[src/rtl/rs_bank_pkg.sv]
// Shared tag/CDB widths, per-entry state encoding and CDB match helper for the
// reservation-station bank.
package rs_bank_pkg;

  localparam int NUM_SRBITS  = 4;
  localparam int DATA_W      = 32;
  localparam int NUM_CDBBITS = 1 + NUM_SRBITS + DATA_W;

  typedef logic [NUM_SRBITS-1:0] tag_t;
  typedef logic [DATA_W-1:0]     data_t;

  typedef enum logic [1:0] {
    RS_ST_FREE  = 2'd0,
    RS_ST_WAIT  = 2'd1,
    RS_ST_READY = 2'd2,
    RS_ST_EXEC  = 2'd3
  } rs_state_e;

  function automatic tag_t entry_tag(input int base, input int idx);
    return tag_t'(base + idx);
  endfunction

  // Tag 0 means "value already valid", so it never matches a broadcast.
  function automatic logic cdb_hit(input logic on, input tag_t bus_tag, input tag_t t);
    return on && (t != '0) && (t == bus_tag);
  endfunction

endpackage

[src/rtl/rs_bank_if.sv]
// Dispatch, CDB and issue signals of the reservation-station bank.
interface rs_bank_if #(parameter int OP_W = 4);
  import rs_bank_pkg::*;

  logic                   flush;
  logic                   disp_valid;
  logic                   disp_ready;
  logic [OP_W-1:0]        disp_op;
  logic [NUM_CDBBITS-2:0] disp_srcA;
  logic [NUM_CDBBITS-2:0] disp_srcB;
  tag_t                   disp_tag;
  logic [NUM_CDBBITS-1:0] cdb;
  logic                   iss_valid;
  logic                   iss_ready;
  logic [OP_W-1:0]        iss_op;
  data_t                  iss_a;
  data_t                  iss_b;
  tag_t                   iss_tag;

  modport master (
    output flush, disp_valid, disp_op, disp_srcA, disp_srcB, cdb, iss_ready,
    input  disp_ready, disp_tag, iss_valid, iss_op, iss_a, iss_b, iss_tag
  );

  modport slave (
    input  flush, disp_valid, disp_op, disp_srcA, disp_srcB, cdb, iss_ready,
    output disp_ready, disp_tag, iss_valid, iss_op, iss_a, iss_b, iss_tag
  );

endinterface

[src/rtl/rs_select.sv]
// DEPTH-wide picker returning the lowest-index requester, or the one with the
// smallest age when RS_AGE_PRIORITY_EN is defined.
module rs_select #(
  parameter int DEPTH = 4
`ifdef RS_AGE_PRIORITY_EN
  , parameter int AGE_W = 3
`endif
) (
  input  logic [DEPTH-1:0]            req,
`ifdef RS_AGE_PRIORITY_EN
  input  logic [DEPTH-1:0][AGE_W-1:0] age,
`endif
  output logic [$clog2(DEPTH)-1:0]    idx,
  output logic                        any
);

  localparam int IDX_W = $clog2(DEPTH);

`ifdef RS_AGE_PRIORITY_EN
  logic [AGE_W-1:0] best;
`endif

  // Strict compare keeps the lowest index on equal ages.
  always_comb begin
    idx = '0;
    any = 1'b0;
`ifdef RS_AGE_PRIORITY_EN
    best = '1;
`endif
    for (int i = 0; i < DEPTH; i++) begin
      if (req[i]) begin
`ifdef RS_AGE_PRIORITY_EN
        if (!any || (age[i] < best)) begin
          any  = 1'b1;
          idx  = IDX_W'(i);
          best = age[i];
        end
`else
        if (!any) begin
          any = 1'b1;
          idx = IDX_W'(i);
        end
`endif
      end
    end
  end

endmodule

[src/rtl/rs_bank.sv]
// Tomasulo reservation-station bank: allocates entries, snoops the CDB and issues
// ready ops to one FU. Optional oldest-first issue under RS_AGE_PRIORITY_EN.
module rs_bank
  import rs_bank_pkg::*;
#(
  parameter int DEPTH    = 4,
  parameter int TAG_BASE = 1,
  parameter int OP_W     = 4
) (
  input logic      clk,
  input logic      rst_n,
  rs_bank_if.slave bus
);

  localparam int IDX_W = $clog2(DEPTH);

  rs_state_e       state    [DEPTH];
  rs_state_e       state_nx [DEPTH];
  logic [OP_W-1:0] op       [DEPTH];
  logic [OP_W-1:0] op_nx    [DEPTH];
  tag_t            a_tag    [DEPTH];
  tag_t            a_tag_nx [DEPTH];
  tag_t            b_tag    [DEPTH];
  tag_t            b_tag_nx [DEPTH];
  data_t           a_val    [DEPTH];
  data_t           a_val_nx [DEPTH];
  data_t           b_val    [DEPTH];
  data_t           b_val_nx [DEPTH];

  logic [DEPTH-1:0] free_vec, ready_vec;
  logic [IDX_W-1:0] alloc_idx, iss_idx;
  logic             any_free, any_ready;
  logic             disp_fire, iss_fire;
  logic             cdb_on;
  tag_t             cdb_tag, da_tag, db_tag;
  data_t            cdb_data, da_val, db_val;

`ifdef RS_AGE_PRIORITY_EN
  localparam int AGE_W = IDX_W + 1;
  logic [DEPTH-1:0][AGE_W-1:0] age, age_nx;
  logic [AGE_W-1:0]            pend_cnt, iss_age;
`endif

  assign {cdb_on, cdb_tag, cdb_data} = bus.cdb;

  always_comb begin
    for (int i = 0; i < DEPTH; i++) begin
      free_vec[i]  = (state[i] == RS_ST_FREE);
      ready_vec[i] = (state[i] == RS_ST_READY);
    end
  end

  // Allocation always takes the lowest free slot; all-zero ages give that order.
  rs_select #(
    .DEPTH(DEPTH)
`ifdef RS_AGE_PRIORITY_EN
    , .AGE_W(AGE_W)
`endif
  ) u_alloc (
    .req(free_vec),
`ifdef RS_AGE_PRIORITY_EN
    .age('0),
`endif
    .idx(alloc_idx),
    .any(any_free)
  );

  rs_select #(
    .DEPTH(DEPTH)
`ifdef RS_AGE_PRIORITY_EN
    , .AGE_W(AGE_W)
`endif
  ) u_issue (
    .req(ready_vec),
`ifdef RS_AGE_PRIORITY_EN
    .age(age),
`endif
    .idx(iss_idx),
    .any(any_ready)
  );

  assign disp_fire      = bus.disp_valid & any_free & ~bus.flush;
  assign iss_fire       = any_ready & bus.iss_ready & ~bus.flush;
  assign bus.disp_ready = any_free;
  assign bus.disp_tag   = entry_tag(TAG_BASE, int'(alloc_idx));
  assign bus.iss_valid  = any_ready;
  assign bus.iss_op     = any_ready ? op[iss_idx]    : '0;
  assign bus.iss_a      = any_ready ? a_val[iss_idx] : '0;
  assign bus.iss_b      = any_ready ? b_val[iss_idx] : '0;
  assign bus.iss_tag    = any_ready ? entry_tag(TAG_BASE, int'(iss_idx)) : '0;

  // Operands arriving on the CDB in the dispatch cycle are captured directly.
  always_comb begin
    {da_tag, da_val} = bus.disp_srcA;
    {db_tag, db_val} = bus.disp_srcB;
    if (cdb_hit(cdb_on, cdb_tag, da_tag)) begin
      da_tag = '0;
      da_val = cdb_data;
    end
    if (cdb_hit(cdb_on, cdb_tag, db_tag)) begin
      db_tag = '0;
      db_val = cdb_data;
    end
  end

`ifdef RS_AGE_PRIORITY_EN
  // Age is the rank among not-yet-issued entries; 0 is the oldest.
  always_comb begin
    pend_cnt = '0;
    for (int i = 0; i < DEPTH; i++) begin
      if ((state[i] == RS_ST_WAIT) || (state[i] == RS_ST_READY)) begin
        pend_cnt = pend_cnt + AGE_W'(1);
      end
    end
    iss_age = age[iss_idx];
  end
`endif

  always_comb begin
    state_nx = state;
    op_nx    = op;
    a_tag_nx = a_tag;
    a_val_nx = a_val;
    b_tag_nx = b_tag;
    b_val_nx = b_val;
`ifdef RS_AGE_PRIORITY_EN
    age_nx   = age;
`endif
    for (int i = 0; i < DEPTH; i++) begin
      if (bus.flush) begin
        state_nx[i] = RS_ST_FREE;
        op_nx[i]    = '0;
        a_tag_nx[i] = '0;
        a_val_nx[i] = '0;
        b_tag_nx[i] = '0;
        b_val_nx[i] = '0;
`ifdef RS_AGE_PRIORITY_EN
        age_nx[i]   = '0;
`endif
      end else begin
        case (state[i])
          RS_ST_FREE: begin
            if (disp_fire && (alloc_idx == IDX_W'(i))) begin
              op_nx[i]    = bus.disp_op;
              a_tag_nx[i] = da_tag;
              a_val_nx[i] = da_val;
              b_tag_nx[i] = db_tag;
              b_val_nx[i] = db_val;
              state_nx[i] = ((da_tag == '0) && (db_tag == '0)) ? RS_ST_READY : RS_ST_WAIT;
`ifdef RS_AGE_PRIORITY_EN
              age_nx[i]   = pend_cnt - AGE_W'(iss_fire);
`endif
            end
          end
          RS_ST_WAIT: begin
            if (cdb_hit(cdb_on, cdb_tag, a_tag[i])) begin
              a_tag_nx[i] = '0;
              a_val_nx[i] = cdb_data;
            end
            if (cdb_hit(cdb_on, cdb_tag, b_tag[i])) begin
              b_tag_nx[i] = '0;
              b_val_nx[i] = cdb_data;
            end
            if ((a_tag_nx[i] == '0) && (b_tag_nx[i] == '0)) begin
              state_nx[i] = RS_ST_READY;
            end
          end
          RS_ST_READY: begin
            if (iss_fire && (iss_idx == IDX_W'(i))) begin
              state_nx[i] = RS_ST_EXEC;
            end
          end
          RS_ST_EXEC: begin
            if (cdb_on && (cdb_tag == entry_tag(TAG_BASE, i))) begin
              state_nx[i] = RS_ST_FREE;
            end
          end
          default: state_nx[i] = RS_ST_FREE;
        endcase
`ifdef RS_AGE_PRIORITY_EN
        if (((state[i] == RS_ST_WAIT) || (state[i] == RS_ST_READY)) && iss_fire && (age[i] > iss_age)) begin
          age_nx[i] = age[i] - AGE_W'(1);
        end
`endif
      end
    end
  end

  always_ff @(posedge clk or negedge rst_n) begin
    if (!rst_n) begin
      for (int i = 0; i < DEPTH; i++) begin
        state[i] <= RS_ST_FREE;
        op[i]    <= '0;
        a_tag[i] <= '0;
        a_val[i] <= '0;
        b_tag[i] <= '0;
        b_val[i] <= '0;
      end
`ifdef RS_AGE_PRIORITY_EN
      age <= '0;
`endif
    end else begin
      state <= state_nx;
      op    <= op_nx;
      a_tag <= a_tag_nx;
      a_val <= a_val_nx;
      b_tag <= b_tag_nx;
      b_val <= b_val_nx;
`ifdef RS_AGE_PRIORITY_EN
      age   <= age_nx;
`endif
    end
  end

endmodule

[src/flat_wrapper.sv]
// flat-port wrapper written by rule: the top's interface ports become plain ports
module rs_bank_flat import rs_bank_pkg::*;
#(
  parameter int DEPTH    = 4,
  parameter int TAG_BASE = 1,
  parameter int OP_W     = 4
)
  (clk, rst_n, bus_flush, bus_disp_valid, bus_disp_op, bus_disp_srcA, bus_disp_srcB, bus_cdb, bus_iss_ready, bus_disp_ready, bus_disp_tag, bus_iss_valid, bus_iss_op, bus_iss_a, bus_iss_b, bus_iss_tag);
  rs_bank_if #(.OP_W(OP_W)) bus_i ();
  input logic clk;
  input logic rst_n;
  input wire logic [$bits(bus_i.flush)-1:0] bus_flush;
  input wire logic [$bits(bus_i.disp_valid)-1:0] bus_disp_valid;
  input wire logic [$bits(bus_i.disp_op)-1:0] bus_disp_op;
  input wire logic [$bits(bus_i.disp_srcA)-1:0] bus_disp_srcA;
  input wire logic [$bits(bus_i.disp_srcB)-1:0] bus_disp_srcB;
  input wire logic [$bits(bus_i.cdb)-1:0] bus_cdb;
  input wire logic [$bits(bus_i.iss_ready)-1:0] bus_iss_ready;
  output wire logic [$bits(bus_i.disp_ready)-1:0] bus_disp_ready;
  output wire logic [$bits(bus_i.disp_tag)-1:0] bus_disp_tag;
  output wire logic [$bits(bus_i.iss_valid)-1:0] bus_iss_valid;
  output wire logic [$bits(bus_i.iss_op)-1:0] bus_iss_op;
  output wire logic [$bits(bus_i.iss_a)-1:0] bus_iss_a;
  output wire logic [$bits(bus_i.iss_b)-1:0] bus_iss_b;
  output wire logic [$bits(bus_i.iss_tag)-1:0] bus_iss_tag;
  assign bus_i.flush = bus_flush;
  assign bus_i.disp_valid = bus_disp_valid;
  assign bus_i.disp_op = bus_disp_op;
  assign bus_i.disp_srcA = bus_disp_srcA;
  assign bus_i.disp_srcB = bus_disp_srcB;
  assign bus_i.cdb = bus_cdb;
  assign bus_i.iss_ready = bus_iss_ready;
  assign bus_disp_ready = bus_i.disp_ready;
  assign bus_disp_tag = bus_i.disp_tag;
  assign bus_iss_valid = bus_i.iss_valid;
  assign bus_iss_op = bus_i.iss_op;
  assign bus_iss_a = bus_i.iss_a;
  assign bus_iss_b = bus_i.iss_b;
  assign bus_iss_tag = bus_i.iss_tag;
  rs_bank #(.DEPTH(DEPTH), .TAG_BASE(TAG_BASE), .OP_W(OP_W)) u_core (.clk(clk), .rst_n(rst_n), .bus(bus_i));
endmodule
[config.mk]
export PLATFORM = asap7
export DESIGN_NAME = rs_bank_flat
export DESIGN_NICKNAME = d
export VERILOG_FILES = /design/src/rtl/rs_bank_pkg.sv /design/src/rtl/rs_bank_if.sv /design/src/rtl/rs_select.sv /design/src/rtl/rs_bank.sv /design/src/flat_wrapper.sv
export SDC_FILE = /design/constraint.sdc
export NUM_CORES = 1
export LEC_CHECK = 0
export BUFFER_PORTS_ARGS = -buffer_cell BUFx3_ASAP7_75t_R
export CELL_PAD_IN_SITES_DETAIL_PLACEMENT = 1
export CELL_PAD_IN_SITES_GLOBAL_PLACEMENT = 2
export CORE_ASPECT_RATIO = 1.2
export CORE_MARGIN = 1.5
export CORE_UTILIZATION = 44
export CORNER = BC
export CTS_CLUSTER_DIAMETER = 40
export DETAILED_ROUTE_END_ITERATION = 8
export PLACE_DENSITY = 0.91
export SLEW_MARGIN = 30
export SYNTH_ARGS = -nofsm -noshare
export SYNTH_HDL_FRONTEND = slang
export SYNTH_HIERARCHICAL = 1
export SYNTH_MINIMUM_KEEP_SIZE = 0
export SYNTH_SLANG_ARGS = --single-unit
[constraint.sdc]
# times in ps, capacitances in fF
create_clock -name clk -period 430 [get_ports clk]
set_input_delay 0 -clock clk [delete_from_list [all_inputs] [get_ports clk]]
set_output_delay 0 -clock clk [all_outputs]
set_load 1 [all_outputs]
==> Word-level counts from Yosys, hierarchy flattened <==
Cells that the tools add are included.
W data, S select, Z words.
{ "totals": {"regBits": 312, "word_cells": 338, "out_inout_bits": 78, "in_bits": 118} }
{ "classes": {"n_reduce_logical": 95, "order_cmp": 1, "bitwise": 6, "mux": 154, "eq_ne": 56, "addsub": 2} }
{ "ops": {"columns": ["cell", "count"], "rows": [
  ["$mux W32", 32],
  ["$pmux W32 S2", 8],
  ["$mux W4", 58],
  ["$bmux W32 S2", 2],
  ["$pmux W4 S2", 8],
  ["$mux W2", 29],
  ["$ne A3 B2 Y1 const B", 16],
  ["$eq A4 B4 Y1", 10],
  ["$logic_not A4 Y1", 10],
  ["$reduce_bool A4 Y1", 10],
  ["$logic_and A1 B1 Y1", 37],
  ["$pmux W2 S4", 4],
  ["$eq A2 B2 Y1 const B", 12],
  ["$ne A3 B3 Y1 const B", 8],
  ["$reduce_and A3 Y1", 8],
  ["$reduce_and A2 Y1", 8],
  ["$reduce_and A4 Y1", 4],
  ["$reduce_bool A2 Y1", 8],
  ["$eq A2 B1 Y1 const B", 6],
  ["$logic_not A2 Y1", 6],
  ["$mux W1", 12],
  ["$reduce_bool A3 Y1", 4],
  ["$bmux W4 S2", 1],
  ["$eq A4 B2 Y1 const B", 2],
  ["7 further kinds", 11]
]} }

==> Logic depth before layout (Yosys ltp) <==
Gate-level depths: netlist of run 1.
{ "logic_depth": {"depth_word": 13, "mapped_depth": 14, "mapped_depth_nobuf": 11} }

==> Hierarchy <==
The synthesis of run 1 kept the hierarchy.
{ "modules_own_cells": {"columns": ["mod", "n_inst", "area_per_inst_um2", "cells_per_inst", "seq_area_each_um2"], "rows": [
  ["rs_bank", 1, 302.958, 2212, 118.273],
  ["rs_select", 2, 0.554, 6, 0.000]
]} }

==> Worst setup path after synthesis of run 1 <==
No wires, ideal clock.
{ "synth_timing": {"path_type": "register -> register", "start": "register u_core/state[5] (netlist bit)", "end": "register u_core/b_tag[10] (netlist bit)", "synth_period_minus_slack_ps": 301.4, "path_buffers": 4, "arrival_time_ps": 285.7, "stages_incl_launch_ff": 13, "required_time_ps": 414.3, "setup_time_ps": 15.7, "slack_ps": 128.6, "path_cell_list": "DFFASRHQNx1 -> BUFx2 -> NAND2x1 -> INVx1 -> OR4x2 -> AND4x1 -> BUFx2 -> OA21x2 -> OR2x2 -> AND2x2 -> BUFx6f -> BUFx6f -> OAI22x1"} }
{ "synth_via": {"word_cells_on_any_way": 19, "classes_between": "eq/ne: 3; mux: 10; bitwise: 2; reduce/logical: 4"} }
{ "synth_lines": {"columns": ["item", "line_no", "text"], "rows": [
  ["from (decl)", "rs_bank.sv:17", "rs_state_e state [DEPTH];"],
  ["from (signal assigned)", "rs_bank.sv:203", "state <= state_nx;"],
  ["$logic_not A2 Y1", "rs_bank.sv:48", "free_vec[i] = (state[i] == RS_ST_FREE);"],
  ["via u_core.free_vec[1]", "rs_bank.sv:30", "logic [DEPTH-1:0] free_vec, ready_vec;"],
  ["$mux W1 (3 in a row)", "rs_select.sv:31", "if (req[i]) begin"],
  ["via bus_disp_ready", "flat_wrapper.sv:19", "output wire logic [$bits(bus_i.disp_ready)-1:0] bus_disp_ready;"],
  ["$and A1 B1 Y1 (2 in a row)", "rs_bank.sv:82", "assign disp_fire = bus.disp_valid & any_free & ~bus.flush;"],
  ["$logic_and A1 B1 Y1", "rs_bank.sv:143", "if (disp_fire && (alloc_idx == IDX_W'(i))) begin"],
  ["$ne A3 B3 Y1 (no line)", null, null],
  ["$reduce_and A2 Y1 (no line)", null, null],
  ["to (signal assigned)", "rs_bank.sv:207", "b_tag <= b_tag_nx;"],
  ["to (decl)", "rs_bank.sv:23", "tag_t b_tag [DEPTH];"]
]} }
The timed path passes the listed nets, and every way through them passes these cells.
A chain may end at the register's enable or synchronous reset.

==> Final worst setup path of run 1 <==
{ "layout_timing": {"start": "register u_core/state[7] (netlist bit)", "end": "output port bus_iss_a[0]"} }
{ "layout_via": {"word_cells_on_any_way": 16, "classes_between": "eq/ne: 1; mux: 14; bitwise: 1"} }
{ "layout_lines": {"columns": ["item", "line_no", "text"], "rows": [
  ["$eq A2 B2 Y1 (*)", "rs_bank.sv:49", "ready_vec[i] = (state[i] == RS_ST_READY);"],
  ["via u_core.ready_vec[0]", "rs_bank.sv:30", null],
  ["$mux W1 (*) (2 in a row)", "rs_select.sv:31", null],
  ["$mux W2", "rs_select.sv:39", "if (!any) begin"],
  ["$mux W2", "rs_select.sv:31", null],
  ["$mux W2", "rs_select.sv:39", null],
  ["$mux W2 (*)", "rs_select.sv:31", null],
  ["via u_core.iss_idx[1]", "rs_bank.sv:31", "logic [IDX_W-1:0] alloc_idx, iss_idx;"],
  ["$not A2 Y3 (implied by the code) (*)", "rs_bank.sv:88", "assign bus.iss_a = any_ready ? a_val[iss_idx] : '0;"],
  ["$bmux W32 S2 (*)", "rs_bank.sv:88", null],
  ["$mux W32 (implied by the code) (*) (2 in a row)", "rs_bank.sv:88", null],
  ["$mux W32 (*)", "rs_bank.sv:88", null],
  ["to (decl)", "flat_wrapper.sv:23", "output wire logic [$bits(bus_i.iss_a)-1:0] bus_iss_a;"]
]} }
Mark *: on every way through the listed nets, which the timed path passes. The rest lies on a longest branch. The select of a mux whose other input is x is not followed.

==> results of run 1 <==
-- repair_timing --
item | in CTS | in global routing
resized for setup | 0 | 0
endpoints found under the hold margin | 512 | 153
hold buffers | 563 | 193
-- critical path: stages (launching register included) --
cell	delay, ps
DFFASRHQNx1	57
INVx1	26
AND2x2	27
NOR2x1	9
OA21x2	73
BUFx3	44
NAND2x1	9
OA211x2	27
OA21x2	21
BUFx3	15
-- cell families (layout without fill, tap and decap cells) --
| logic type | count (synthesis) | count (layout) | share of synthesized area |
|---|---|---|---|
| buffers and inverters | 458 | 1269 | 0.0929 |
| XOR/XNOR | 38 | 38 | 0.0201 |
| other | 2 | 314 | 0.000288 |
| flip-flops | 312 | 312 | 0.389 |
| AND/OR/NAND/NOR | 553 | 553 | 0.163 |
| AO/OA/AOI/OAI | 861 | 861 | 0.335 |
-- worst max path at each step --
stage / startpoint / cells after the start / slack [ps] / end
after floorplan: u_core/state[5] / 12 / 129 / u_core/b_tag[10]
after global placement: u_core/state[5] / 9 / 75 / u_core/b_val[94]
after detailed placement: u_core/state[5] / 9 / 65 / u_core/b_val[92]
after CTS: u_core/state[7] / 9 / 28 / bus_iss_a[28]
after global routing: u_core/state[7] / 9 / 18 / bus_iss_a[0]
final: u_core/state[7] / 9 / 29 / bus_iss_a[0]
-- sequential cells by signal, indices dropped and copies added (netlist names) --
name          flops
u_core/a_tag     16
u_core/b_tag     16
u_core/b_val    128
u_core/state      8
u_core/op        16
u_core/a_val    128
-- routing by layer --
metal / share of wire / track usage
M2: 0.31 / 0.293
M3: 0.54 / 0.320
M4: 0.11 / 0.0208
M5: 0.035 / 0.0246
M6: 0 / 0
M7: 0 / 0
-- layout by cell type, fill, tap and decap left out, types with 5 or more instances in the layout --
master / synthesis / layout
AO22x1: 132 / 132
AND4x1: 15 / 15
BUFx3: 15 / 223
XOR2x2: 30 / 30
AO32x1: 12 / 12
TIEHIx1: 1 / 312
BUFx6f: 17 / 19
OAI22x1: 152 / 152
AND3x1: 29 / 29
XNOR2x2: 6 / 6
NAND2x1: 178 / 178
AOI21x1: 139 / 139
BUFx2: 180 / 758
INVx1: 238 / 237
BUFx8: 0 / 7
NOR2x1: 9 / 9
NAND2x2: 5 / 5
OA211x2: 154 / 154
OAI21x1: 10 / 10
DFFASRHQNx1: 312 / 312
AND2x2: 275 / 275
OR2x2: 11 / 11
AO21x1: 155 / 155
OR3x1: 14 / 14
OR4x1: 5 / 5
OR5x1: 5 / 5
OA21x2: 93 / 93
BUFx16f: 0 / 18
-- power by group --
| group | leakage, µW | internal (µW) | switching [µW] |
|---|---|---|---|
| Sequential | 0.0321 | 1430 | 324 |
| Clock | 0.00733 | 483 | 409 |
| Combinational | 0.168 | 2250 | 2430 |
| Total | 0.208 | 4160 | 3160 |
-- per-stage QoR --
| step | cell area, µm² | hold slack, ps | power (µW) |
|---|---|---|---|
| after CTS | 377 | -44.5 | 7100 |
| after global placement | 328 | 23.6 | 5790 |
| after global routing | 392 | 0.233 | 7510 |
| after floorplan | 318 | -16.9 | 5000 |
| final | 392 | 0.411 | 7320 |
| after detailed placement | 329 | 5.40 | 5860 |
-- layout make-up --
type                    count  area (µm²)
fillers                  5119         294
tie cells                 314        13.7
multi-input cells        1452         157
repair buffers           1001        78.3
inverters                 238        10.4
clock buffers              29        7.44
clock inverters             1      0.0729
well taps                 212        6.18
flip-flops and latches    312         118
==> run_results.csv, run 1 <==
group,metric,value,unit
routing,drc,0,
synth,yosys_warnings,35,
sta,layout_setup_ws,28.8,ps
finish,finish.utilization,0.571,
placement,dp_hpwl,6120,µm
die,start_util,0.443,
routing,vias,27655,
setup_path,rrSetupSlack,40,ps
placement,dp.cells,2771,
routing,wl_m4,1140,µm
routing,m3WireLength,5700,µm
routing,drtAntennaViolNets,0,
synth,avgSynthCellArea,0.137,µm²
die,ios,196,
setup_path,r2r-start,"u_core/state[5]",
setup_path,reg2reg_depth,10,
pwr,vdd_drop_max,6670,µV
setup_path,worstSetupPathType,"flip-flop to output pin",
finish,diodes,0,
die,die_h,31.8,µm
clock_network,clk_latency,70,ps
sta,slew_viol_final,0,
worst_hold_path,whs_path_depth,7,
synth,ys_seq_area_frac,0.389,
sta,setup-tns-final,0,ps
routing,via_per_inst,7.77,
setup_path,cp.arrival,401,ps
sta,rsz0062_at_grt,"no",
sta,slew_headroom,0.310,
placement,routabilityCongestion,0.586,
sta,min_period,401,ps
die,die_w,27.0,µm
synth,yosysMostFrequentCell,"DFFASRHQNx1",
finish,syn2layout_area_growth,28.9,%
setup_path,crit_fanout,38,
setup_path,worstPathRequired,430,ps
placement,io_buffer_count,193,
worst_hold_path,hold_path_end,"u_core/b_val[113]",
global_route,grt-ovfl-total,0,
pwr,p_leak,0.208,µW
die,die_area,858,µm²
finish,nNetsFinal,3455,
sta,clock.fmax,2490,MHz
setup_path,crit-reg2reg-capture,"u_core/b_val[85]",
sta,hold_viol_final,0,
sta,final.period_utilization,0.933,
sta,fin_skew,8.80,ps
die,fp-row-count,106,
synth,async_reset_ff_frac,1.00,
sta,tightest_slew,221,ps
setup_path,start_kind,"flip-flop",
run,cap_violations,0,
sta,setup_viol_count_final,0,
routing,wl,10500,µm
global_route,track_usage,0.137,
setup_path,critical_path.endpoint_type,"output pin",
routing,dr.pass1.iters,4,
synth,synth.largest_area_cell,"DFFASRHQNx1",
global_route,grt_max_degree,73,
worst_hold_path,worstHoldStart,"bus_cdb[17]",
synth,ys_seq_elements,312,
die,core,686,µm²
clock_network,clock_path_buffers,3,
synth,synth_cell_types,42,
synth,synth_ff_type,"DFFASRHQNx1",
synth,synth.top_cell.area_share,0.389,
clock_network,clk_pin_slew,14,ps
finish,instances_no_fill,3559,
clock_network,h-tree-depth,1,
clock_network,cts.sinks,312,
routing,m2_length,3280,µm
routing,first_iter_violations,604,
synth,synth.area.top_cells,"DFFASRHQNx1, AND2x2, OAI22x1, OA211x2, AO22x1",
routing,detail_route.wl_per_cell,2.95,µm
synth,synth_cells,2224,
placement,pre_cts_slack,65.0,ps
global_route,first_global_vias,25050,
synth,synth_area,304,µm²
finish,drive_gt1_frac,0.484,
pwr,power_density,18700,nW/µm²
status,outcome,"finished, final reports clean",
clock_network,numCtsBuffers,18,
clock_network,cts-root-buf,"BUFx8",
global_route,grt_pass1_wl,14800,µm
synth,synth_common_cells,"DFFASRHQNx1, AND2x2, INVx1, BUFx2, NAND2x1",
clock_network,cts_tree,"built",
worst_hold_path,hp-class,"input port to flip-flop",
clock_network,postCtsSetupRepairBufs,0,
Note: power is estimated with default switching activity, not from simulation.
==> run 2: changes to the inputs <==
REMOVE_ABC_BUFFERS = 1   (was not set)
==> run 2 against run 1 <==
The flow now finishes with violations (hold timing). Clock power decreased by 2%. Power shrank 1.1%. Sequential share of layout area is 0.093 points higher. Core utilization decreased by 0.18 points. Non-clock buffer count fell by 14. Critical endpoint is now bus_iss_a[29]. Register-to-register slack better by 9 ps. Largest power group unchanged. Sequential cell count stayed put.
==> run_results.csv, run 2 (synthesized netlist as in run 1, its figures left out) <==
group,metric,value,unit
finish,finalInstanceArea,391,µm²
pwr,power_density,18500,nW/µm²
setup_path,start_kind,"flip-flop",
finish,drive_gt1_frac,0.482,
die,fp-row-count,106,
routing,vias,27541,
routing,wl,10200,µm
worst_hold_path,hp-class,"input port to asynchronous set/reset pin",
setup_path,rrSetupSlack,49,ps
clock_network,clk_latency,69,ps
global_route,first_global_vias,25017,
routing,m2_length,3340,µm
sta,slew_headroom,0.366,
finish,mostFrequentLayoutCell,"BUFx2",
placement,placed_area,328,µm²
clock_network,h-tree-depth,1,
setup_path,crit_fanout,38,
setup_path,worstSetupPathType,"flip-flop to output pin",
sta,rsz0062_at_grt,"no",
finish,top_regs,"u_core/a_val: 128 flops, u_core/b_val: 128 flops",
setup_path,worstPathRequired,430,ps
placement,routabilityCongestion,0.569,
setup_path,critical_path.endpoint_type,"output pin",
routing,drtAntennaViolNets,0,
finish,final_cell_mix,"BUFx2, DFFASRHQNx1, TIEHIx1",
die,die_h,31.8,µm
routing,m3WireLength,5450,µm
clock_network,numCtsBuffers,19,
routing,drc,0,
routing,via_per_inst,7.77,
setup_path,reg2reg_depth,10,
global_route,grt_max_degree,123,
status,violations,"hold timing",
sta,layout_setup_ws,30.4,ps
setup_path,cp.arrival,400,ps
global_route,grt_pass1_wl,14600,µm
pwr,vdd_drop_max,5620,µV
sta,slew_viol_final,0,
routing,first_iter_violations,483,
sta,fin_hold_ws,-1.29,ps
placement,pre_cts_slack,74.9,ps
die,core,686,µm²
clock_network,clock_path_buffers,3,
sta,min_period,400,ps
die,start_util,0.443,
clock_network,cts.sinks,312,
clock_network,cts-root-buf,"BUFx8",
placement,io_buffer_count,193,
clock_network,clk_pin_slew,14,ps
sta,setup_viol_count_final,0,
routing,detail_route.wl_per_cell,2.88,µm
die,ios,196,
die,die_w,27.0,µm
global_route,grt-ovfl-total,0,
pwr,p_leak,0.206,µW
placement,dp_hpwl,5990,µm
status,outcome,"finished, violations left",
sta,final.period_utilization,0.929,
die,die_area,858,µm²
setup_path,crit-reg2reg-capture,"u_core/b_val[81]",
routing,wl_m4,1120,µm
sta,hold_viol_final,6,
sta,tightest_slew,203,ps
finish,nNetsFinal,3442,
sta,fin_skew,6.97,ps
global_route,track_usage,0.135,
sta,clock.fmax,2500,MHz
finish,syn2layout_area_growth,28.5,%
finish,diodes,0,
clock_network,cts_tree,"built",
finish,finish.utilization,0.569,
routing,dr.pass1.iters,4,
setup_path,r2r-start,"u_core/state[5]",
clock_network,cts_resized,0,
run,cap_violations,0,
[run 2: critical path, stage by stage (launching register included)]
cell	delay, ps
DFFASRHQNx1	57
INVx1	27
AND2x2	28
NOR2x1	9
OA21x2	70
BUFx6f	41
NAND2x1	11
OA211x2	27
OA21x2	18
BUFx3	13
[run 2: layer usage]
layer / vias to the layer above / part of all wire / track usage
M1: 9555 / - / -
M2: 15700 / 0.33 / 0.299
M3: 2046 / 0.53 / 0.305
M4: 238 / 0.11 / 0.0222
M5: 2 / 0.028 / 0.0218
M6: 0 / 0.00029 / 0
M7: - / 0 / 0
[run 2: what timing repair did]
action	4_1_cts	5_1_grt
setup buffers	0	0
hold buffers	561	185
hold endpoints to repair	512	135
[run 2: worst max path at each step]
stage	start	cells after the start	to
floorplan	u_core/state[7]	8	u_core/state[4]
global placement	u_core/state[5]	11	u_core/b_val[10]
detailed placement	u_core/state[5]	11	u_core/b_val[3]
CTS	u_core/state[7]	9	bus_iss_a[28]
global route	u_core/state[7]	9	bus_iss_a[29]
finish	u_core/state[7]	9	bus_iss_a[29]
[run 2: power by group]
group | internal, µW | switching [µW]
registers | 1430 | 323
clock network | 452 | 425
logic | 2230 | 2380
[run 2: cell type report]
cell class / instances / area [µm²]
well taps: 212 / 6.18
multi-input cells: 1452 / 158
fillers: 5070 / 296
tie cells: 314 / 13.7
flip-flops and latches: 312 / 118
repair buffers: 987 / 76.8
inverters: 238 / 10.4
clock inverters: 4 / 0.860
clock buffers: 27 / 6.87
[run 2: through the flow]
stage / hold WS (ps) / power [µW] / instances / setup TNS (ps)
after detailed placement: 4.49 / 5800 / 2766 / 0
final: -1.29 / 7240 / 3546 / 0
after floorplan: -16.9 / 5240 / 2316 / -6086
after CTS: -44.9 / 7040 / 3358 / 0
after global routing: 1.17 / 7440 / 3546 / 0
after global placement: 4.35 / 5740 / 2766 / 0
==> run 3: changes to the inputs <==
CELL_PAD_IN_SITES_DETAIL_PLACEMENT = not set   (was 1)
CELL_PAD_IN_SITES_GLOBAL_PLACEMENT = not set   (was 2)
CORE_UTILIZATION = 50   (was 44)
PLACE_DENSITY = 0.74   (was 0.91)
==> run 3 against run 2 <==
The run now ends clean. Sequential share of layout area is 0.20 points higher. Clock-buffer cell count fell by 1. Hold slack better by 2.3 ps. Wire length fell by 10%.
==> run_results.csv, run 3 (synthesized netlist as in run 1, its figures left out) <==
group,metric,value,unit
finish,mostFrequentLayoutCell,"BUFx2",
routing,drtAntennaViolNets,0,
setup_path,cp.arrival,394,ps
finish,syn2layout_area_growth,27.6,%
die,die_h,30.0,µm
sta,setup_viol_count_final,0,
global_route,grt_pass1_wl,13500,µm
worst_hold_path,hp-class,"input port to flip-flop",
finish,drive_gt1_frac,0.480,
sta,rsz0062_at_grt,"no",
die,fp-row-count,99,
clock_network,cts_tree,"built",
status,outcome,"finished, final reports clean",
routing,dr.pass1.iters,4,
setup_path,crit_fanout,67,
routing,detail_route.wl_per_cell,2.61,µm
clock_network,numCtsBuffers,17,
run,cap_violations,0,
die,start_util,0.506,
finish,finish.utilization,0.646,
sta,tightest_slew,215,ps
sta,slew_headroom,0.329,
clock_network,clk_pin_slew,16,ps
die,ios,196,
pwr,power_density,18400,nW/µm²
setup_path,crit_chain,"INVx1 > AND2x2 > NOR2x1 > OA21x2 > BUFx6f > NAND2x1 > OA211x2 > OA21x2 > BUFx3",
setup_path,start_kind,"flip-flop",
sta,slew_viol_final,0,
die,core,600,µm²
placement,dp_hpwl,5580,µm
finish,diodes,0,
finish,top_regs,"u_core/a_val: 128 flops, u_core/b_val: 128 flops",
setup_path,critical_path.endpoint_type,"output pin",
sta,hold_viol_final,0,
setup_path,crit_path_max_incr_delay,57,ps
pwr,vdd_drop_max,6500,µV
finish,final_cell_mix,"BUFx2, DFFASRHQNx1, TIEHIx1",
sta,min_period,394,ps
setup_path,slowest_stage,"DFFASRHQNx1",
finish,finalInstanceArea,388,µm²
setup_path,worstPathRequired,430,ps
placement,io_buffer_count,193,
clock_network,holdBufCountCts,557,
routing,first_iter_violations,636,
global_route,track_usage,0.138,
routing,wl,9180,µm
sta,fin_skew,7.31,ps
die,die_area,766,µm²
clock_network,postCtsSetupRepairBufs,0,
global_route,grt_max_degree,107,
clock_network,clock_path_buffers,3,
routing,drc,0,
clock_network,cts.sinks,312,
sta,clock.fmax,2540,MHz
routing,vias,27206,
setup_path,worstSetupPathType,"flip-flop to output pin",
placement,routabilityCongestion,0.594,
pwr,p_leak,0.204,µW
setup_path,path_common_cell,"OA21x2",
pwr,finalPower,7130,µW
global_route,first_global_vias,23877,
global_route,grt-ovfl-total,0,
sta,final.period_utilization,0.916,
routing,via_per_inst,7.74,
finish,nNetsFinal,3426,
clock_network,cts-root-buf,"BUFx8",
placement,placed_area,327,µm²
clock_network,clk_latency,68,ps
die,die_w,25.5,µm
clock_network,h-tree-depth,1,
## run 3: changes by cell type in the layout (fill, tap and decap cells not counted), sizes merged
cell,change
CKINVDC,-1
BUF,-15
## run 3: cell type report
| cell class | instances | area, µm² |
|---|---|---|
| Clock buffer | 26 | 6.58 |
| Clock inverter | 3 | 0.496 |
| Fill cell | 3003 | 212 |
| Inverter | 238 | 10.4 |
| Multi-Input combinational cell | 1452 | 158 |
| Sequential cell | 312 | 118 |
| Tap cell | 198 | 5.77 |
| Tie cell | 314 | 13.7 |
| Timing Repair Buffer | 973 | 75.3 |
## run 3: worst paths after layout
path                                      to         startpoint  slack [ps]  depth (start not counted)
setup / recovery               bus_iss_a[27]    u_core/state[7]          36                          9
hold / removal              u_core/a_val[68]   bus_disp_srcA[4]           1                          6
setup reg to reg            u_core/b_val[60]    u_core/state[5]          50                         11
hold reg to reg            u_core/b_val[126]  u_core/b_val[126]          38                          1
max in group asynchronous    u_core/b_tag[6]              rst_n         325                          7
min in group asynchronous   u_core/a_val[42]              rst_n          12                          6
## run 3: stage by stage
step           worst slack (ps)  hold slack, ps  cells  TNS [ps]
3_5_place_dp               77.1            18.1   2748         0
5_1_grt                    28.1           0.328   3516         0
4_1_cts                    44.5           -42.7   3334         0
6_report                   36.0           0.998   3516         0
3_3_place_gp               86.3            13.7   2748         0
2_1_floorplan              -120           -16.9   2316     -6086
## run 3: metal layers
layer | share of wire | routed length (µm) | up-vias | track usage
M7 | 0 | 0 | - | 0
M6 | 0 | 0 | 0 | 0
M5 | 0.029 | 269 | 0 | 0.0272
M4 | 0.14 | 1320 | 250 | 0.0272
M3 | 0.52 | 4780 | 2557 | 0.303
M2 | 0.31 | 2810 | 14878 | 0.310
M1 | - | - | 9521 | -
## run 3: worst max-delay path: cells and delay by family (launching register included)
| kind | cells | cell delay, ps |
|---|---|---|
| AOI/OAI and AO/OA | 3 | 101 |
| buffers and inverters | 3 | 79 |
| DFF | 1 | 57 |
| and+or+nand+nor | 3 | 47 |
## run 3: where the power goes
part | internal, µW | switching, µW | leakage, µW
clock | 432 | 400 | 0.00667
sequential | 1420 | 316 | 0.0321
combinational | 2210 | 2340 | 0.166
total | 4070 | 3060 | 0.204
